### src/rtl/regfile_arb_pkg.sv
// Shared types and widths for the register-file writeback arbiter.
// Used by regfile_write_arbiter and wb_slot.
package regfile_arb_pkg;

  localparam int DATA_W = 32;
  localparam int ADDR_W = 5;

  typedef enum logic {
    REQ_A = 1'b0,
    REQ_M = 1'b1
  } req_id_t;

  typedef struct packed {
    logic              valid;
    logic [ADDR_W-1:0] addr;
    logic [DATA_W-1:0] data;
  } wb_slot_t;

endpackage

### src/rtl/wb_slot.sv
// One-entry writeback holding register.
// Load wins over drain so a draining slot can refill in the same cycle.
module wb_slot
  import regfile_arb_pkg::*;
(
  input  logic              Clock,
  input  logic              flush,
  input  logic              load,
  input  logic              drain,
  input  logic [ADDR_W-1:0] load_addr,
  input  logic [DATA_W-1:0] load_data,
  output logic              slot_valid,
  output logic [ADDR_W-1:0] slot_addr,
  output logic [DATA_W-1:0] slot_data
);

  wb_slot_t q;

  always_ff @(posedge Clock) begin
    if (flush) begin
      q <= '0;
    end else if (load) begin
      q.valid <= 1'b1;
      q.addr  <= load_addr;
      q.data  <= load_data;
    end else if (drain) begin
      q.valid <= 1'b0;
    end
  end

  assign slot_valid = q.valid;
  assign slot_addr  = q.addr;
  assign slot_data  = q.data;

endmodule

### src/rtl/regfile_write_arbiter.sv
// Two-requester arbiter for the register file write port.
// Define WB_ARB_RR_EN for round-robin; default is fixed M-over-A.
module regfile_write_arbiter
  import regfile_arb_pkg::*;
(
  input  logic              Clock,
  input  logic              Reset,
  input  logic              Req_valid_a,
  input  logic [ADDR_W-1:0] Req_addr_a,
  input  logic [DATA_W-1:0] Req_data_a,
  output logic              Req_ready_a,
  input  logic              Req_valid_m,
  input  logic [ADDR_W-1:0] Req_addr_m,
  input  logic [DATA_W-1:0] Req_data_m,
  output logic              Req_ready_m,
  output logic              Write_En,
  output logic [ADDR_W-1:0] Write_addr,
  output logic [DATA_W-1:0] Write_data,
  input  logic [ADDR_W-1:0] Lookup_addr,
  output logic              Lookup_hit,
  output logic [DATA_W-1:0] Lookup_data
);

  logic              va;
  logic              vm;
  logic [ADDR_W-1:0] a_addr;
  logic [ADDR_W-1:0] m_addr;
  logic [DATA_W-1:0] a_data;
  logic [DATA_W-1:0] m_data;
  logic              load_a;
  logic              load_m;
  logic              grant_a;
  logic              grant_m;
  logic              same_addr;
  req_id_t           age_q;
  req_id_t           age_d;

`ifdef WB_ARB_RR_EN
  req_id_t ptr_q;

  always_ff @(posedge Clock) begin
    if (Reset)        ptr_q <= REQ_A;
    else if (grant_a) ptr_q <= REQ_M;
    else if (grant_m) ptr_q <= REQ_A;
  end
`endif

  assign Req_ready_a = !Reset && (!va || grant_a);
  assign Req_ready_m = !Reset && (!vm || grant_m);

  // r0 writes complete the handshake but never occupy a slot
  assign load_a = Req_valid_a && Req_ready_a
               && (Req_addr_a != '0);
  assign load_m = Req_valid_m && Req_ready_m
               && (Req_addr_m != '0);

  wb_slot u_slot_a (
    .Clock      (Clock),
    .flush      (Reset),
    .load       (load_a),
    .drain      (grant_a),
    .load_addr  (Req_addr_a),
    .load_data  (Req_data_a),
    .slot_valid (va),
    .slot_addr  (a_addr),
    .slot_data  (a_data)
  );

  wb_slot u_slot_m (
    .Clock      (Clock),
    .flush      (Reset),
    .load       (load_m),
    .drain      (grant_m),
    .load_addr  (Req_addr_m),
    .load_data  (Req_data_m),
    .slot_valid (vm),
    .slot_addr  (m_addr),
    .slot_data  (m_data)
  );

  assign same_addr = (a_addr == m_addr);

  always_comb begin
    grant_a = 1'b0;
    grant_m = 1'b0;
    unique case (1'b1)
      (va && !vm): grant_a = 1'b1;
      (vm && !va): grant_m = 1'b1;
      (va && vm && same_addr): begin
        grant_a = (age_q == REQ_A);
        grant_m = (age_q == REQ_M);
      end
      (va && vm && !same_addr): begin
`ifdef WB_ARB_RR_EN
        grant_a = (ptr_q == REQ_A);
        grant_m = (ptr_q == REQ_M);
`else
        grant_m = 1'b1;
`endif
      end
      default: ;
    endcase
  end

  // Same-cycle double load counts M as older so A's value persists
  always_comb begin
    age_d = age_q;
    unique case (1'b1)
      (load_a && load_m):
        age_d = REQ_M;
      (load_a && !load_m):
        age_d = (vm && !grant_m) ? REQ_M : REQ_A;
      (load_m && !load_a):
        age_d = (va && !grant_a) ? REQ_A : REQ_M;
      (!load_a && !load_m && grant_a):
        age_d = REQ_M;
      (!load_a && !load_m && grant_m):
        age_d = REQ_A;
      default: ;
    endcase
  end

  always_ff @(posedge Clock) begin
    if (Reset) age_q <= REQ_A;
    else       age_q <= age_d;
  end

  always_ff @(posedge Clock) begin
    if (Reset) begin
      Write_En   <= 1'b0;
      Write_addr <= '0;
      Write_data <= '0;
    end else if (grant_a) begin
      Write_En   <= 1'b1;
      Write_addr <= a_addr;
      Write_data <= a_data;
    end else if (grant_m) begin
      Write_En   <= 1'b1;
      Write_addr <= m_addr;
      Write_data <= m_data;
    end else begin
      Write_En   <= 1'b0;
    end
  end

  logic hit_a;
  logic hit_m;
  logic hit_o;
  logic a_younger;

  assign hit_a = va && (a_addr == Lookup_addr);
  assign hit_m = vm && (m_addr == Lookup_addr);
  assign hit_o = Write_En && (Write_addr == Lookup_addr);
  assign a_younger = (age_q == REQ_M) || !hit_m;

  always_comb begin
    Lookup_hit  = 1'b0;
    Lookup_data = '0;
    if (Lookup_addr != '0) begin
      if (hit_a && a_younger) begin
        Lookup_hit  = 1'b1;
        Lookup_data = a_data;
      end else if (hit_m) begin
        Lookup_hit  = 1'b1;
        Lookup_data = m_data;
      end else if (hit_o) begin
        Lookup_hit  = 1'b1;
        Lookup_data = Write_data;
      end
    end
  end

endmodule

### config.mk
export PLATFORM = ihp-sg13g2
export DESIGN_NAME = regfile_write_arbiter
export DESIGN_NICKNAME = d
export VERILOG_FILES = /design/src/rtl/regfile_arb_pkg.sv /design/src/rtl/wb_slot.sv /design/src/rtl/regfile_write_arbiter.sv
export SDC_FILE = /design/constraint.sdc
export NUM_CORES = 1
export LEC_CHECK = 0
export ABC_CLOCK_PERIOD_IN_PS = 1700
export BUFFER_PORTS_ARGS = -buffer_cell sg13g2_buf_2
export CORE_MARGIN = 25
export CORE_UTILIZATION = 36
export CTS_CLUSTER_SIZE = 5
export DETAILED_ROUTE_END_ITERATION = 6
export PLACE_DENSITY_LB_ADDON = 0.12
export SYNTH_ARGS = -nofsm -noshare
export SYNTH_HDL_FRONTEND = slang
export SYNTH_HIERARCHICAL = 1
export SYNTH_SLANG_ARGS = --single-unit
### constraint.sdc
create_clock -name Clock -period 1.7 [get_ports Clock]
set_input_delay 0.255 -clock Clock [delete_from_list [all_inputs] [get_ports Clock]]
set_output_delay 0.255 -clock Clock [all_outputs]
set_load 0.02 [all_outputs]
==> results of run 1 <==
final timing paths:
check,cells after the start,to,from
worst max-delay path,9,Lookup_data[20],u_slot_m/slot_addr[0]$_SDFFE_PP0P_
worst min-delay path,3,u_slot_a/slot_data[1]$_SDFFE_PP0P_,Req_data_a[1]
worst max register to register,14,u_slot_a/slot_data[20]$_SDFFE_PP0P_,u_slot_m/slot_addr[0]$_SDFFE_PP0P_
worst min register to register,2,Write_data[15]$_SDFFE_PP0P_,u_slot_a/slot_data[15]$_SDFFE_PP0P_
power breakdown:
group / internal [mW] / switching, mW
Combinational: 0.285 / 0.387
Sequential: 3.86 / 0.0836
Clock: 2.81 / 1.13
Total: 6.95 / 1.60
metrics by stage:
step,area (um^2),worst slack (ns),total power [mW],std cells
final,16300,-0.203,8.55,1113
after global placement,14200,-0.0123,4.61,1039
after floorplan,12600,0.0629,4.35,834
after global routing,16300,-0.341,8.84,1113
after detailed placement,14200,-0.0318,4.62,1039
after CTS,16200,-0.220,8.58,1109
cells in the mapped netlist:
library cell  number  share of area (%)
a21oi_1           77                5.9
a21oi_2           24                3.0
a221oi_1          47                5.8
a22oi_1           46                4.2
and2_1             3               0.23
and3_1             2               0.22
buf_1             37                2.3
buf_16             9                3.5
buf_2              9               0.69
buf_4              7               0.86
buf_8              7                1.4
dfrbpq_1         115                 48
inv_1             50                2.3
inv_2              1              0.061
mux2_1             1               0.15
nand2_1           83                5.1
nand2b_1          76                5.8
nand3_1           46                3.5
nand4_1            2               0.18
nor2_1             8               0.49
nor2_2             2               0.18
nor2b_1            2               0.15
nor3_1            10               0.77
nor4_1             3               0.28
o21ai_1           26                2.0
or2_1              3               0.23
or3_1              1               0.11
or4_1              2               0.25
tiehi              3               0.18
xnor2_1           12                1.5
xor2_1             8               0.98
registers in the layout, indices dropped and copies added, names as in the netlist:
register / cells
Write_En: 1
Write_addr: 5
Write_data: 32
age_q: 1
u_slot_a/slot_addr: 5
u_slot_a/slot_data: 32
u_slot_a/slot_valid: 1
u_slot_m/slot_addr: 5
u_slot_m/slot_data: 32
u_slot_m/slot_valid: 1
timing repair:
action	CTS	global route
pin swaps	57	7
setup endpoints to repair	34	99
resized for setup	46	21
setup buffers	8	5
hold buffers	0	0
cell type report:
class,instances,share of cell area [%]
clock buffers,49,9.25
clock inverters,13,0.435
multi-input cells,484,30.1
inverters,51,1.72
flip-flops and latches,115,34.8
repair buffers,286,18.6
tie cells,115,5.13
worst max-delay path: cells and delay by family (launching register included):
family          cells  cell delay, ns
flops               1            0.19
buf+inv             4            0.47
simple gates        2            0.30
xor+xnor            1            0.09
compound gates      2            0.23
kinds of logic after synthesis:
kind of cell | Yosys count | share of synthesized area (%)
and+or+nand+nor | 243 | 17.6
AOI/OAI and AO/OA | 220 | 20.9
buffers and inverters | 120 | 11.0
DFF | 115 | 47.7
xor gates and xnor gates | 20 | 2.46
other | 3 | 0.184
muxes | 1 | 0.154
per-layer routing:
layer | up-vias | part of all wire, %
Metal1 | 3284 | -
Metal2 | 2920 | 50
Metal3 | 117 | 48
Metal4 | 5 | 2.1
Metal5 | - | 0.055
==> flow_metrics.tcl, run 1 <==
set metrics [dict create \
    die_width_um 231 \
    ir_drop_mv 7.59 \
    wl_per_cell_um 29.2 \
    num_antenna_cells 0 \
    ys_types 31 \
    relSlewSlack_pct 89.9 \
    cts_tree "built" \
    cts-root-buf "buf_8" \
    yosysWarningCount 5 \
    std_cell_rows 47 \
    clkLatencyLatePin_ns 0.37 \
    most-common-layout-cells "buf_2 (188), tiehi (115), dfrbpq_1 (104), nand2_1 (83), a21oi_1 (77)" \
    tap_cells 0 \
    fin_ws_ns -0.203 \
    cp_max_fo 8 \
    layout.nets 1185 \
    violations "fanout limit, setup timing" \
    globalRoutemetal3Util_pct 13.9 \
    syn_area_per_cell_um2 16.4 \
    fin_util_pct 50.7 \
    seq_area_um2 5650 \
    leakagePower_nw 1080 \
    numCtsBuffers 49 \
    metal3_length_mm 15.6 \
    grt_max_degree 17 \
    grt.total_usage_pct 7.95 \
    netlist_area_um2 11800 \
    io_buffers 155 \
    status "complete, but fails checks" \
    htree_levels 5 \
    clkSinkCount 115 \
    drv_fanout 1 \
    dpl.hpwl_mm 25.2 \
    nFillCells 1923 \
    final-setup-viol-count 34 \
    overflow 0 \
    antenna_left 0 \
    syn_inst 722 \
    metal2_length_mm 16.2 \
    final_common_cell "buf_2" \
    ys_seq_area_share_pct 47.7 \
    hp-class "input pin to flop" \
    grt_util_metal4_pct 0 \
    cellPowerDensity_nw_per_um2 526 \
    gp_congestion 0.545 \
    grt_pass1_wl_mm 48.5 \
    period_minus_slack_ns 1.90 \
    path_clk_slew_ns 0.03 \
    antenna_found_initial 0 \
    critical_path.slowest_cell "dfrbpq_2" \
    skew_ns 0.00509 \
    clock.fmax_mhz 525 \
    num_vias 6326 \
    setup_tns_ns -5.30 \
    path_cells "xnor2_1, nand4_1, buf_2, nor2_2, buf_8, buf_16, a22oi_1, a221oi_1, buf_2" \
    ys_ff_latch 115 \
    period_share_pct 112 \
    wirelength_mm 32.5 \
    drc 0 \
    clockBufferDepth 3 \
    fp.dieH_um 231 \
    arrival_ns 1.65 \
    slew_violations 0 \
    cpPeakStageDelay_ns 0.19 \
    routed_via_density 5.68 \
    initial_core_util_pct 36.8 \
    rrSetupSlack_ns 0.06 \
    startpoint_type "flop" \
    wl_metal4_um 694 \
    grt_pass1_vias 6689 \
    max-cap-violations 0 \
    top_usage_layer "Metal2" \
    first_iter_violations 316 \
    pin_count 156 \
    fp.coreArea_um2 32100 \
    rsz0062_at_grt "true" \
    first_pass_iters 4 \
    grt_use_metal2_pct 18.3 \
    cp-end-kind "output pin" \
    hold_viol_final 0 \
    multi_input_area_um2 4890 \
    dieArea_um2 53400 \
    drive_gt1_share_pct 28.8 \
    cpMostUsedCell "buf_2" \
    crit_required_ns 1.44 \
    synthToLayoutAreaGrowth_pct 37.7 \
    critical_path_class "flop to output pin" \
    hold-worst-slack_ns 0.0622 \
    worst_slew_pin_slew_ns 0.254 \
]
(Power assumes the default switching activity.)
==> run 2: changes to the inputs <==
Settings changed: SKIP_LAST_GASP from default to 1.
==> flow_metrics.tcl, run 2 (synthesis gave the netlist of run 1 again) <==
set metrics [dict create \
    cp_max_fo 8 \
    worst_slew_pin_slew_ns 0.254 \
    grt_pass1_vias 6692 \
    num_vias 6320 \
    fin_util_pct 50.8 \
    initial_core_util_pct 36.8 \
    htree_levels 5 \
    grt.total_usage_pct 7.95 \
    drv_fanout 1 \
    num_antenna_cells 0 \
    antenna_found_initial 0 \
    dieArea_um2 53400 \
    cts-root-buf "buf_8" \
    period_share_pct 112 \
    layout.nets 1185 \
    routed_via_density 5.68 \
    fin_ws_ns -0.204 \
    final_area_um2 16300 \
    overflow 0 \
    gp_congestion 0.545 \
    relSlewSlack_pct 89.9 \
    arrival_ns 1.65 \
    critical_path_class "flop to output pin" \
    cellPowerDensity_nw_per_um2 525 \
    fp.coreArea_um2 32100 \
    period_minus_slack_ns 1.90 \
    drive_gt1_share_pct 28.6 \
    comb_power_share_pct 7.9 \
    wl_per_cell_um 29.2 \
    intPower_mw 6.95 \
    startpoint_type "flop" \
    clkLatencyLatePin_ns 0.37 \
    dpl.hpwl_mm 25.2 \
    hold_viol_final 0 \
    first_pass_iters 4 \
    slew_violations 0 \
    synthToLayoutAreaGrowth_pct 37.9 \
    ir_drop_mv 8.00 \
    final_common_cell "buf_2" \
    tap_cells 0 \
    seqPwrFrac_pct 46.1 \
    clock.fmax_mhz 525 \
    wirelength_mm 32.5 \
    crit_start "u_slot_m/slot_addr[0]$_SDFFE_PP0P_" \
    pin_count 156 \
    hp-class "input pin to flop" \
    grt_max_degree 17 \
    fp.dieH_um 231 \
    place_area_um2 14200 \
    p_clk_share_pct 46.0 \
    rsz0062_at_grt "true" \
    die_width_um 231 \
    dpl.cell_count 1039 \
    grt_pass1_wl_mm 48.5 \
    rrSetupSlack_ns -0.01 \
    cts_hold_buf 0 \
    nFillCells 1920 \
    antenna_left 0 \
    io_buffers 155 \
    violations "fanout limit, setup timing" \
    switching_share_pct 18.7 \
    final-setup-viol-count 37 \
    clkSinkCount 115 \
    path_clk_slew_ns 0.03 \
    fin_cells 1113 \
    reg2reg_from "u_slot_m/slot_addr[0]$_SDFFE_PP0P_" \
    skew_ns 0.00499 \
    status "complete, but fails checks" \
    p_switching_mw 1.60 \
    std_cell_rows 47 \
    crit_required_ns 1.44 \
    cp-end-kind "output pin" \
    numCtsBuffers 49 \
    cts_tree "built" \
    leakagePower_nw 1080 \
    max-cap-violations 0 \
    most-common-layout-cells "buf_2 (184), tiehi (115), dfrbpq_1 (104), nand2_1 (83), a21oi_1 (77)" \
    first_iter_violations 312 \
    drc 0 \
    clockBufferDepth 3 \
    hp-start "Req_data_a[1]" \
]
[run 2: changes by cell type in the layout (fill, tap and decap cells not counted)]
| cell | delta |
|---|---|
| buf_1 | +3 |
| buf_2 | -4 |
| buf_4 | -1 |
| buf_8 | +2 |
[run 2: per-layer routing]
| layer | part of all wire, % | track usage (%) | vias up | wire (um) |
|---|---|---|---|---|
| Metal2 | 51 | 18.3 | 2924 | 16400 |
| Metal4 | 1.2 | 0 | 6 | 401 |
| Metal3 | 48 | 13.9 | 107 | 15600 |
| Metal5 | 0.040 | 0 | - | 13 |
| Metal1 | - | - | 3283 | - |
[run 2: stage by stage]
step	worst slack [ns]	power, mW	hold slack (ns)	setup TNS [ns]
2_1_floorplan	0.0629	4.35	0.279	0
3_3_place_gp	-0.0123	4.61	0.293	-0.0302
3_5_place_dp	-0.0318	4.62	0.297	-0.176
4_1_cts	-0.220	8.58	0.0361	-6.53
5_1_grt	-0.341	8.83	0.0314	-11.95
6_report	-0.204	8.55	0.0620	-5.63
[run 2: path summary, 6_finish.rpt]
kind,to,depth (start not counted)
hold reg to reg,u_slot_a/slot_data[9]$_SDFFE_PP0P_,2
hold / removal,u_slot_a/slot_data[1]$_SDFFE_PP0P_,3
setup reg to reg,u_slot_a/slot_addr[4]$_SDFFE_PP0P_,12
setup / recovery,Lookup_data[22],9
[run 2: layout make-up]
class,count,area (um^2),share of cell area [%]
tie cells,115,835,5.13
multi-input cells,484,4890,30.1
inverters,51,279,1.72
clock inverters,13,70.8,0.435
flip-flops and latches,115,5650,34.7
clock buffers,49,1500,9.24
repair buffers,286,3050,18.7
[run 2: power by group through the flow]
stage          clock (mW)  sequential [mW]  combinational [mW]
2_1_floorplan           0             3.98               0.374
3_3_place_gp            0             3.97               0.642
3_5_place_dp            0             3.97               0.643
4_1_cts              3.97             3.95               0.662
5_1_grt              4.13             3.96               0.744
6_report             3.93             3.95               0.673
[run 2: repair_timing]
action                     CTS  global route
setup endpoints to repair   34           115
resized for setup           42            23
pin swaps                   53             7
setup buffers                8             5
[run 2: worst max-delay path, cell delays in order, from the launching register on]
cell and delay (ns):
dfrbpq_2 0.19, xnor2_1 0.09, nand4_1 0.18, buf_2 0.13, nor2_2 0.13, buf_8 0.12
buf_16 0.07, a22oi_1 0.06, a221oi_1 0.17, buf_2 0.15
==> run 3: changes to the inputs <==
Settings changed: ABC_CLOCK_PERIOD_IN_PS 1700 to 2100, CORE_UTILIZATION 36 to 55.
Clock period 1.7 ns to 2.1 ns, I/O delays scaled along.
==> flow_metrics.tcl, run 3 (synthesis gave the netlist of run 1 again) <==
set metrics [dict create \
    status "complete, but fails checks" \
    violations "fanout limit" \
    antenna_left 0 \
    period_minus_slack_ns 2.00 \
    leakagePower_nw 442 \
    nFillCells 941 \
    fp.dieH_um 197 \
    multi_input_area_um2 4880 \
    die_width_um 197 \
    total_power_mw 6.89 \
    period_share_pct 95.3 \
    synthToLayoutAreaGrowth_pct 32.6 \
    clkLatencyLatePin_ns 0.36 \
    crit_required_ns 1.78 \
    arrival_ns 1.69 \
    slew_violations 0 \
    relSlewSlack_pct 82.5 \
    cts-root-buf "buf_8" \
    pin_count 156 \
    num_vias 6543 \
    cts_hold_buf 0 \
    dieArea_um2 38600 \
    rsz0062_at_grt "true" \
    std_cell_rows 38 \
    most-common-layout-cells "buf_2 (169), tiehi (115), dfrbpq_1 (108), buf_1 (91), nand2_1 (82)" \
    seq_area_um2 5650 \
    dpl.hpwl_mm 24.2 \
    setup_tns_ns 0 \
    numCtsBuffers 49 \
    startpoint_type "flop" \
    grt_pass1_vias 6717 \
    hold_viol_final 0 \
    drive_gt1_share_pct 24.6 \
    dp_slack_ns 0.139 \
    drv_fanout 1 \
    htree_levels 5 \
    fp.coreArea_um2 21000 \
    critical_path_class "flop to output pin" \
    initial_core_util_pct 56.3 \
    antenna_found_initial 0 \
    wl_per_cell_um 28.8 \
    cts_tree "built" \
    overflow 0 \
    clkSinkCount 115 \
    layout.nets 1172 \
    hp-class "input pin to flop" \
    grt_max_degree 17 \
    clock.fmax_mhz 500 \
    max-cap-violations 0 \
    cp-end-kind "output pin" \
    final-setup-viol-count 0 \
    num_antenna_cells 0 \
    drc 0 \
    fin_ws_ns 0.0984 \
    io_buffers 155 \
    first_iter_violations 543 \
    ir_drop_mv 6.93 \
    grt_pass1_wl_mm 47.7 \
    wirelength_mm 31.7 \
    tap_cells 0 \
    first_pass_iters 5 \
    skew_ns 0.00401 \
    clockBufferDepth 3 \
    routed_via_density 5.95 \
    cp_max_fo 7 \
    grt.total_usage_pct 10.8 \
    gp_congestion 0.564 \
    cellPowerDensity_nw_per_um2 440 \
    final_common_cell "buf_2" \
    worst_slew_pin_slew_ns 0.438 \
    path_clk_slew_ns 0.02 \
]
==> run 3: changes by cell type in the layout (fill, tap and decap cells not counted), moves of 3 or more <==
cell,previous run,this run
buf_1,63,91
buf_2,184,169
buf_8,55,40
buf_4,12,6
buf_16,21,16
dfrbpq_1,104,108
dfrbpq_2,11,7
nor3_1,7,10
nor3_2,3,0
==> run 3: critical path: stages (launching register included) <==
cell and delay (ns):
dfrbpq_2 0.20, xnor2_1 0.10, nand4_1 0.18, buf_2 0.13, nor2_2 0.11, buf_2 0.16, a22oi_1 0.11, a221oi_1 0.19
buf_2 0.15
==> run 3: worst paths after layout <==
check                                      from                                  end  slack (ns)  depth (start not counted)
max reg2reg  u_slot_m/slot_addr[0]$_SDFFE_PP0P_  u_slot_a/slot_data[18]$_SDFFE_PP0P_        0.16                         12
min                               Req_data_a[8]   u_slot_a/slot_data[8]$_SDFFE_PP0P_        0.13                          3
min reg2reg  u_slot_a/slot_data[3]$_SDFFE_PP0P_   u_slot_a/slot_data[3]$_SDFFE_PP0P_        0.30                          2
max          u_slot_m/slot_addr[1]$_SDFFE_PP0P_                       Lookup_data[9]         0.1                          8
==> run 3: area by class of cell <==
type	instances	share of cell area, %
Clock buffer	49	9.61
Clock inverter	13	0.452
Inverter	51	1.78
Multi-Input combinational cell	484	31.1
Sequential cell	115	36.1
Tie cell	115	5.33
Timing Repair Buffer	273	15.6
==> run 3: metrics by stage <==
stage               util (%)  hold slack (ns)  instance area (um^2)  instances
floorplan                  -            0.279                 12600        834
global placement        66.3            0.294                 13900       1023
detailed placement      66.3            0.299                 13900       1023
CTS                     73.9            0.108                 15500       1088
global route            74.7            0.105                 15700       1100
finish                  74.7            0.130                 15700       1100
==> run 3: power breakdown <==
| part | internal, mW | total [mW] | switching, mW |
|---|---|---|---|
| clock | 2.27 | 3.18 | 0.907 |
| combinational | 0.201 | 0.511 | 0.310 |
| sequential | 3.13 | 3.20 | 0.0721 |
| total | 5.60 | 6.89 | 1.29 |
==> run 3: routing by layer <==
metal   GRT usage [%]  up-vias  routed length (um)
Metal5              0        -                  61
Metal4          0.353       10                1840
Metal3           16.7      314               13900
Metal2           27.2     2974               15900
Metal1              -     3245                   -
==> run 3: repair_timing <==
action	4_1_cts	5_1_grt
endpoints found under the setup margin	25	29
endpoints found under the hold margin	0	0
gates resized for setup	8	18
setup buffers	3	12
pin swaps	6	14
